[config.mk]
export PLATFORM = asap7
export DESIGN_NAME = npu_cmd_responder
export DESIGN_NICKNAME = d
export VERILOG_FILES = /design/src/rtl/npu_pkg.sv /design/src/rtl/npu_cmd_slot.sv /design/src/rtl/npu_cmd_responder.sv
export SDC_FILE = /design/constraint.sdc
export NUM_CORES = 1
export LEC_CHECK = 0
export ABC_AREA = 1
export BUFFER_PORTS_ARGS = -buffer_cell BUFx2_ASAP7_75t_R
export CAP_MARGIN = 20
export CORE_MARGIN = 1
export CORE_UTILIZATION = 45
export CORNER = WC
export CTS_BUF_LIST = BUFx4_ASAP7_75t_R
export CTS_CLUSTER_DIAMETER = 8
export DETAILED_ROUTE_END_ITERATION = 12
export GPL_TIMING_DRIVEN = 0
export PLACE_DENSITY_LB_ADDON = 0.25
export SYNTH_ARGS = -nofsm -noshare
export SYNTH_HDL_FRONTEND = slang
export SYNTH_HIERARCHICAL = 1
export SYNTH_MINIMUM_KEEP_SIZE = 0
export SYNTH_SLANG_ARGS = --single-unit
[constraint.sdc]
# times in ps, capacitances in fF
create_clock -name clk_50 -period 615 [get_ports clk_50]
set_clock_uncertainty 20 [all_clocks]
set_input_delay 61.5 -clock clk_50 [delete_from_list [all_inputs] [get_ports clk_50]]
set_output_delay 61.5 -clock clk_50 [all_outputs]
set_load 3 [all_outputs]
[src/rtl/npu_pkg.sv]
// Shared NPU launch constants.
// The decode stage uses the same indices when it raises en_npu.
package npu_pkg;

   localparam logic [2:0] ST_IDLE   = 3'd0;
   localparam logic [2:0] ST_ISSUE  = 3'd1;
   localparam logic [2:0] ST_RUN    = 3'd2;
   localparam logic [2:0] ST_WB_RES = 3'd3;
   localparam logic [2:0] ST_WB_CLR = 3'd4;

   typedef enum logic [2:0] {
      S_IDLE   = ST_IDLE,
      S_ISSUE  = ST_ISSUE,
      S_RUN    = ST_RUN,
      S_WB_RES = ST_WB_RES,
      S_WB_CLR = ST_WB_CLR
   } npu_state_e;

   localparam int NPU_CMD_REG    = 13;
   localparam int NPU_RESULT_REG = 14;

   // A zero command word never launches anything.
   function automatic logic is_launch(input logic en, input logic nz);
      return en & nz;
   endfunction

   function automatic logic [4:0] reg_idx(input int r);
      return 5'(r);
   endfunction

endpackage

[src/rtl/npu_cmd_slot.sv]
// One-entry command holding register.
// Pop and push in the same cycle replace the entry.
module npu_cmd_slot #(
   parameter int DATA_W = 32
) (
   input  logic              clk,
   input  logic              rst,
   input  logic              push,
   input  logic              pop,
   input  logic [DATA_W-1:0] din,
   output logic              full,
   output logic [DATA_W-1:0] dout
);

   logic              full_q, full_d;
   logic [DATA_W-1:0] data_q, data_d;

   always_comb begin
      full_d = full_q;
      data_d = data_q;
      if (pop) begin
         full_d = push;
         if (push) begin
            data_d = din;
         end
      end else if (push && !full_q) begin
         full_d = 1'b1;
         data_d = din;
      end
   end

   always_ff @(posedge clk) begin
      if (!rst) begin
         full_q <= 1'b0;
         data_q <= '0;
      end else begin
         full_q <= full_d;
         data_q <= data_d;
      end
   end

   assign full = full_q;
   assign dout = data_q;

endmodule

[src/rtl/npu_cmd_responder.sv]
// NPU end of the x13 launch path: issue, run, write back the
// result to RESULT_REG, then clear CMD_REG so software can poll.
module npu_cmd_responder
   import npu_pkg::*;
#(
   parameter int DATA_W     = 32,
   parameter int CMD_REG    = NPU_CMD_REG,
   parameter int RESULT_REG = NPU_RESULT_REG,
   parameter int TIMEOUT    = 1024
) (
   input  logic              clk_50,
   input  logic              rst,
   input  logic              en_npu,
   input  logic [DATA_W-1:0] cmd_word,
   input  logic              npu_ready,
   output logic              npu_start,
   output logic [DATA_W-1:0] npu_cmd,
   input  logic              npu_done,
   input  logic [DATA_W-1:0] npu_result,
   output logic              wb_req,
   output logic [4:0]        wb_addr,
   output logic [DATA_W-1:0] wb_data,
   input  logic              wb_ack,
   output logic              busy,
   output logic              overrun,
   output logic              timeout_err
);

   localparam int CNT_W = $clog2(TIMEOUT + 1);
   localparam logic [CNT_W-1:0] CNT_LAST = CNT_W'(TIMEOUT - 1);

   npu_state_e        state_q, state_d;
   logic [DATA_W-1:0] active_q, active_d;
   logic [DATA_W-1:0] result_q, result_d;
   logic [CNT_W-1:0]  cnt_q, cnt_d;
   logic              overrun_q, overrun_d;
   logic              tmo_q, tmo_d;

   logic              launch;
   logic              pend_push;
   logic              pend_pop;
   logic              pend_full;
   logic [DATA_W-1:0] pend_data;

   assign launch = is_launch(en_npu, |cmd_word);

   npu_cmd_slot #(
      .DATA_W (DATA_W)
   ) u_pending (
      .clk  (clk_50),
      .rst  (rst),
      .push (pend_push),
      .pop  (pend_pop),
      .din  (cmd_word),
      .full (pend_full),
      .dout (pend_data)
   );

   always_comb begin
      state_d   = state_q;
      active_d  = active_q;
      result_d  = result_q;
      cnt_d     = cnt_q;
      overrun_d = overrun_q;
      tmo_d     = tmo_q;
      pend_push = 1'b0;
      pend_pop  = 1'b0;
      npu_start = 1'b0;
      wb_req    = 1'b0;
      wb_addr   = '0;
      wb_data   = '0;

      unique case (state_q)
         S_IDLE: begin
            // A waiting command beats a new launch; the new one queues.
            if (pend_full) begin
               active_d  = pend_data;
               pend_pop  = 1'b1;
               pend_push = launch;
               state_d   = S_ISSUE;
            end else if (launch) begin
               active_d = cmd_word;
               state_d  = S_ISSUE;
            end
         end
         S_ISSUE: begin
            if (npu_ready) begin
               npu_start = 1'b1;
               cnt_d     = '0;
               state_d   = S_RUN;
            end
         end
         S_RUN: begin
            cnt_d = cnt_q + CNT_W'(1);
            if (npu_done) begin
               result_d = npu_result;
               state_d  = S_WB_RES;
            end else if (cnt_q == CNT_LAST) begin
               tmo_d    = 1'b1;
               result_d = '1;
               state_d  = S_WB_RES;
            end
         end
         S_WB_RES: begin
            wb_req  = 1'b1;
            wb_addr = reg_idx(RESULT_REG);
            wb_data = result_q;
            if (wb_ack) begin
               state_d = S_WB_CLR;
            end
         end
         S_WB_CLR: begin
            wb_req  = 1'b1;
            wb_addr = reg_idx(CMD_REG);
            wb_data = '0;
            if (wb_ack) begin
               state_d = S_IDLE;
            end
         end
         default: begin
            state_d = S_IDLE;
         end
      endcase

      if (state_q != S_IDLE && launch) begin
         if (!pend_full) begin
            pend_push = 1'b1;
         end else begin
            overrun_d = 1'b1;
         end
      end
   end

   always_ff @(posedge clk_50) begin
      if (!rst) begin
         state_q   <= S_IDLE;
         active_q  <= '0;
         result_q  <= '0;
         cnt_q     <= '0;
         overrun_q <= 1'b0;
         tmo_q     <= 1'b0;
      end else begin
         state_q   <= state_d;
         active_q  <= active_d;
         result_q  <= result_d;
         cnt_q     <= cnt_d;
         overrun_q <= overrun_d;
         tmo_q     <= tmo_d;
      end
   end

   assign npu_cmd     = active_q;
   assign busy        = (state_q != S_IDLE) || pend_full;
   assign overrun     = overrun_q;
   assign timeout_err = tmo_q;

endmodule

==> run summary, run 1 <==
status -> completed
die boundary width -> 16.2 um
post-layout util -> 0.589
clock sinks -> 113
top-count cell post-synth -> NOR2x1
Seq/Total Area, Yosys -> 0.364
CTS Buf Count -> 17
Starting DRT DRC Count -> 89
global-route wire length before repair -> 3.03 mm
asr flop ratio synth -> 0
worst slack, placed -> 56.7 ps
Initial Util -> 0.456
Avg WL per Cell -> 1.60 um
Routed Antenna Nets -> 0
Critical Path Fanout Max -> 10
crit path kind -> reg -> out
first-pass iteration count of the detailed router -> 2
CP Capture Type -> primary output
area share of the leading cell type in the synthesized netlist -> 0.364
non-filler cells, final -> 1143
unrepaired setup endpoints after global routing -> no
final hold viol count -> 0
P_leak -> 1430 nW
io pins -> 144
Die Span Y -> 16.2 um
# diodes -> 0
vias per std cell -> 5.86
Fmax -> 1730 MHz
IO buf count -> 141
largest cells by area after synthesis -> DFFHQNx1 (36%), NOR2x1 (12%), OAI21x1 (9.5%), AOI221x1 (7.2%), AND2x2 (6.1%)
Setup TNS -> 0 ps
DR WL M4 -> 168 um
CTS tree -> built
Worst-path clk slew -> 34 ps
Mapped Cells -> 729
Primary FF master, synth -> DFFHQNx1
Power Density -> 7560 mW/mm^2
Hold WC Path Type -> in -> reg
via count -> 6700
largest net degree at the start of global routing -> 17
final setup margin -> 35.5 ps
vias in the first global route -> 6486
Synth-to-Final Area Change -> 29.1%
endpoints failing setup -> 0
Ys Warns -> 33
grt ovf -> 0
Worst IR Drop VDD -> 0.00210 V
htree depth -> 4
Post-Syn Nets -> 799
Seq cells post-synth -> 113
root buffer cell -> BUFx4
critical path required time -> 534 ps
GPL Wtd Cong -> 0.541
Commonest cells post-synth -> NOR2x1 (129), INVx1 (123), DFFHQNx1 (113)
Worst setup SP type -> register
# DRC -> 0
Total Routing Usage GR -> 0.0881
Placed Cells -> 974
Final period util -> 0.942
Final HPWL DP -> 1.33 mm
ratio of cells with drive above 1 in the final layout -> 0.459
worst-skew pair later-pin latency -> 107 ps
largest buffer count on any clock path -> 2
Worst Tran Pin Value -> 117 ps
Yosys top cell by area -> DFFHQNx1
Slew HR -> 0.635
mapped cell area -> 90.6 um^2
nets@finish -> 1096
core area -> 199 um^2
DR WL M3 -> 839 um
max-slew violations -> 0
WP data arrival -> 498 ps
Tmin final -> 579 ps
post-synth cell types -> 28
DRT Wirelength -> 1.83 mm
post-synthesis area per instance -> 0.124 um^2
final total power -> 0.884 mW
M2 WL -> 761 um
Rows -> 52
Die ar. -> 262 um^2
Max Cap Viol -> 0
[layout make-up]
| cell class | count | area, um^2 |
|---|---|---|
| plain buffers | 47 | 4.27 |
| clock buffers | 20 | 2.04 |
| clock inverters | 12 | 1.05 |
| fillers | 1108 | 81.6 |
| inverters | 126 | 5.58 |
| multi-input cells | 442 | 47.8 |
| flip-flops and latches | 113 | 33.0 |
| well taps | 104 | 3.03 |
| tie cells | 1 | 0.0437 |
| repair buffers | 278 | 20.3 |
[metal layers]
layer,track usage,vias to the layer above,part of all wire
M7,0,-,0
M6,0,0,0
M5,0.0264,0,0.031
M4,0.0314,68,0.092
M3,0.165,285,0.46
M2,0.209,3476,0.42
M1,-,2871,-
[per-stage QoR]
stage,instance area (um^2),hold WS (ps)
CTS,117,0.0157
floorplan,90.6,54.7
detailed placement,104,69.5
global placement,104,69.9
global route,117,12.2
finish,117,18.0
[flip-flops by register name, summed over array words and instances (netlist names)]
signal,flops
cnt_q,11
npu_cmd,32
overrun,1
result_q,32
state_q,3
timeout_err,1
u_pending/dout,32
u_pending/full,1
[final timing paths]
kind	from	to	slack, ps	depth (start not counted)
worst max-delay path	state_q[0]	wb_data[0]	36	7
worst max register to register	u_pending/full	u_pending/dout[23]	55	10
worst min-delay path	npu_done	result_q[17]	18	4
worst min register to register	result_q[6]	result_q[6]	70	1
[cell families (layout without fill, tap and decap cells)]
group / count (synthesis) / after routing / synth area share
simple gates: 277 / 277 / 0.297
buf+inv: 173 / 483 / 0.109
compound gates: 165 / 165 / 0.230
flops: 113 / 113 / 0.364
other cells: 1 / 1 / 0.000483
[worst max-delay path, stage by stage (launching register included)]
cell      delay [ps]
DFFHQNx1          95
INVx1             32
NAND2x1           41
NOR2x1            56
INVx2             39
BUFx3             58
NOR2x1            26
BUFx2             41
[where the power goes]
| part | total, mW | internal, mW | switching, mW | leakage [nW] |
|---|---|---|---|---|
| combinational | 0.454 | 0.196 | 0.257 | 1080 |
| clock | 0.124 | 0.0532 | 0.0703 | 50.0 |
| sequential | 0.306 | 0.278 | 0.0277 | 302 |
[timing repair]
action	4_1_cts	5_1_grt
setup endpoints to repair	0	33
gates resized for setup	0	1
setup buffers	0	2
hold buffers	134	1
hold endpoints to repair	82	1
[placed cells by master (no fill, tap or decap), types with 9 or more instances in the layout]
cell type,netlist,final
BUFx2,29,307
NOR2x1,129,129
INVx1,123,122
DFFHQNx1,113,113
OAI21x1,74,74
AND2x2,63,63
AO21x1,38,38
AOI221x1,32,32
NOR2x2,32,32
NAND2x1,26,26
BUFx4,0,20
OA21x2,9,9
BUFx6f,9,9
Note: power is estimated with default switching activity, not from simulation.
==> run 2, diff against run 1 <==
--- a/config.mk
+++ b/config.mk
@@ -8,8 +8,10 @@
 export ABC_AREA = 1
 export BUFFER_PORTS_ARGS = -buffer_cell BUFx2_ASAP7_75t_R
 export CAP_MARGIN = 20
+export CELL_PAD_IN_SITES_DETAIL_PLACEMENT = 1
+export CELL_PAD_IN_SITES_GLOBAL_PLACEMENT = 2
 export CORE_MARGIN = 1
-export CORE_UTILIZATION = 45
+export CORE_UTILIZATION = 36
 export CORNER = WC
 export CTS_BUF_LIST = BUFx4_ASAP7_75t_R
 export CTS_CLUSTER_DIAMETER = 8
==> run 2 against run 1 <==
  * Setup slack improved by 5.5 ps
  * Clock power increased by 6%
  * Critical path type unchanged
  * Global-route usage is 0.46 points lower
  * Critical path depth unchanged
  * Sequential power about the same
  * Maximum frequency increased by 0.96%
  * Highest routed layer unchanged
  * Largest power group unchanged
  * Via count rose by 4.3%
  * Combinational power grew 2%
  * Sequential share of layout area shrank 0.32 points
  * Utilization shrank 11 points
==> run summary, run 2 (synthesis gave the netlist of run 1 again) <==
status -> completed (unchanged)
# diodes -> 0 (unchanged)
sequence of cells on the critical path -> INVx1 > NAND2x1 > NOR2x2 > INVx2 > BUFx3 > NOR2x1 > BUFx2 (was INVx1 > NAND2x1 > NOR2x1 > INVx2 > BUFx3 > NOR2x1 > BUFx2)
Worst-path clk slew -> 37 ps (was 34 ps)
Initial Util -> 0.366 (was 0.456)
Worst IR Drop VDD -> 0.00195 V (was 0.00210 V)
Die ar. -> 319 um^2 (was 262 um^2)
worst-skew pair later-pin latency -> 109 ps (was 107 ps)
hold path cells -> 4 (unchanged)
sw power -> 0.373 mW (was 0.355 mW)
Routed Antenna Nets -> 0 (unchanged)
Int Pwr -> 0.527 mW (about the same)
P_leak -> 1440 nW (was 1430 nW)
post-layout util -> 0.478 (was 0.589)
Slew HR -> 0.625 (was 0.635)
fill count -> 1769 (was 1108)
htree depth -> 4 (unchanged)
most common cell after layout, fill and taps aside -> BUFx2 (unchanged)
via count -> 6987 (was 6700)
# DRC -> 0 (unchanged)
CTS Buf Count -> 17 (unchanged)
CP peak stage delay -> 95 ps (about the same)
root buffer cell -> BUFx4 (unchanged)
FF-to-FF End -> u_pending/dout[1] (was u_pending/dout[23])
core area -> 248 um^2 (was 199 um^2)
Placed Cells -> 986 (was 974)
Critical Path Fanout Max -> 10 (unchanged)
most frequent cells in the layout -> BUFx2 (305), NOR2x1 (128), INVx1 (122), DFFHQNx1 (113), OAI21x1 (74) (was BUFx2 (307), NOR2x1 (129), INVx1 (122), DFFHQNx1 (113), OAI21x1 (74))
final total power -> 0.902 mW (was 0.884 mW)
placed inst area -> 104 um^2 (about the same)
WP data arrival -> 492 ps (was 498 ps)
post-route cell area -> 118 um^2 (was 117 um^2)
Setup TNS -> 0 ps (unchanged)
grt ovf -> 0 (unchanged)
Register-to-Register Path Depth -> 11 (was 10)
Rows -> 58 (was 52)
largest net degree at the start of global routing -> 17 (unchanged)
reg-to-reg critical path startpoint -> u_pending/full (unchanged)
Final HPWL DP -> 1.61 mm (was 1.33 mm)
Worst Hold Path EP -> result_q[18] (was result_q[17])
nets@finish -> 1096 (unchanged)
IO buf count -> 141 (unchanged)
Final period util -> 0.933 (was 0.942)
CTS tree -> built (unchanged)
clock sinks -> 113 (unchanged)
Clk pwr share -> 0.147 (was 0.140)
Starting DRT DRC Count -> 50 (was 89)
switching share of power -> 0.414 (was 0.402)
vias per std cell -> 6.05 (was 5.86)
Die Span Y -> 17.9 um (was 16.2 um)
endpoints failing setup -> 0 (unchanged)
vias in the first global route -> 7243 (was 6486)
CP top delay family -> buffers and inverters (unchanged)
Crit path buffers/inverters -> 4 (unchanged)
Hold WC Path Type -> in -> reg (unchanged)
Fmax -> 1740 MHz (was 1730 MHz)
non-filler cells, final -> 1155 (was 1143)
Tmin final -> 574 ps (was 579 ps)
DRT Wirelength -> 2.16 mm (was 1.83 mm)
Avg WL per Cell -> 1.87 um (was 1.60 um)
Total Routing Usage GR -> 0.0835 (was 0.0881)
max-slew violations -> 0 (unchanged)
ratio of cells with drive above 1 in the final layout -> 0.460 (was 0.459)
Max Cap Viol -> 0 (unchanged)
Synth-to-Final Area Change -> 30.6% (was 29.1%)
Slowest-stage cell, CP -> DFFHQNx1 (unchanged)
largest buffer count on any clock path -> 2 (unchanged)
slack of the worst reg-to-reg path -> 57 ps (was 55 ps)
Worst Tran Pin Value -> 120 ps (was 117 ps)
Reg power frac -> 0.340 (was 0.346)
Power Density -> 7620 mW/mm^2 (was 7560 mW/mm^2)
unrepaired setup endpoints after global routing -> no (unchanged)
global-route wire length before repair -> 3.47 mm (was 3.03 mm)
GPL Wtd Cong -> 0.546 (was 0.541)
min-delay src -> npu_done (unchanged)
crit path kind -> reg -> out (unchanged)
CP Capture Type -> primary output (unchanged)
die boundary width -> 17.9 um (was 16.2 um)
io pins -> 144 (unchanged)
combinational share of power -> 0.513 (was 0.514)
critical path required time -> 534 ps (about the same)
first-pass iteration count of the detailed router -> 2 (unchanged)
final hold viol count -> 0 (unchanged)
Worst setup SP type -> register (unchanged)
[run 2: stage by stage]
step	hold WS (ps)	worst slack [ps]
after detailed placement	69.6	48.4
after global placement	69.8	55.7
after floorplan	54.7	92.1
final	13.9	41.0
after CTS	10.8	1.33
after global routing	10.2	11.4
[run 2: worst max-delay path by stage]
stage | startpoint | to | slack (ps) | cells after the start
detailed placement | u_pending/full | u_pending/dout[22] | 48 | 8
floorplan | state_q[2] | u_pending/dout[15] | 92 | 9
global route | state_q[0] | wb_data[1] | 11 | 7
global placement | u_pending/full | u_pending/dout[20] | 56 | 8
CTS | state_q[0] | wb_data[12] | 1 | 7
finish | state_q[0] | wb_data[16] | 41 | 7
[run 2: area by class of cell]
| type | instances | area [um^2] | share of cell area |
|---|---|---|---|
| repair buffers | 278 | 20.4 | 0.172 |
| flip-flops and latches | 113 | 33.0 | 0.278 |
| well taps | 116 | 3.38 | 0.0286 |
| inverters | 126 | 5.58 | 0.0472 |
| tie cells | 1 | 0.0437 | 0.000370 |
| plain buffers | 47 | 4.27 | 0.0361 |
| clock buffers | 17 | 1.74 | 0.0147 |
| clock inverters | 15 | 2.20 | 0.0186 |
| multi-input cells | 442 | 47.8 | 0.404 |
[run 2: tightest hold or removal path: stages]
cell      delay, ps
BUFx2            25
INVx1            14
AO21x2           41
AOI221x1         23
[run 2: metal layers]
layer / track usage / vias to the layer above / routed length (um)
M2: 0.180 / 3791 / 874
M3: 0.177 / 246 / 1090
M1: - / 2871 / -
M4: 0.0252 / 79 / 124
M7: 0 / - / 0
M6: 0 / 0 / 0
M5: 0.0233 / 0 / 67
[run 2: power groups by stage]
stage	clock (mW)	combinational, mW	sequential, mW
after floorplan	0	0.372	0.311
after global placement	0	0.442	0.314
after detailed placement	0	0.448	0.315
after CTS	0.136	0.462	0.307
after global routing	0.141	0.487	0.310
final	0.132	0.462	0.307
[run 2: what timing repair did]
action | CTS | global route
resized for setup | 0 | 2
setup buffers | 0 | 4
hold buffers | 133 | 0
setup endpoints to repair | 0 | 33
endpoints found under the hold margin | 79 | 0
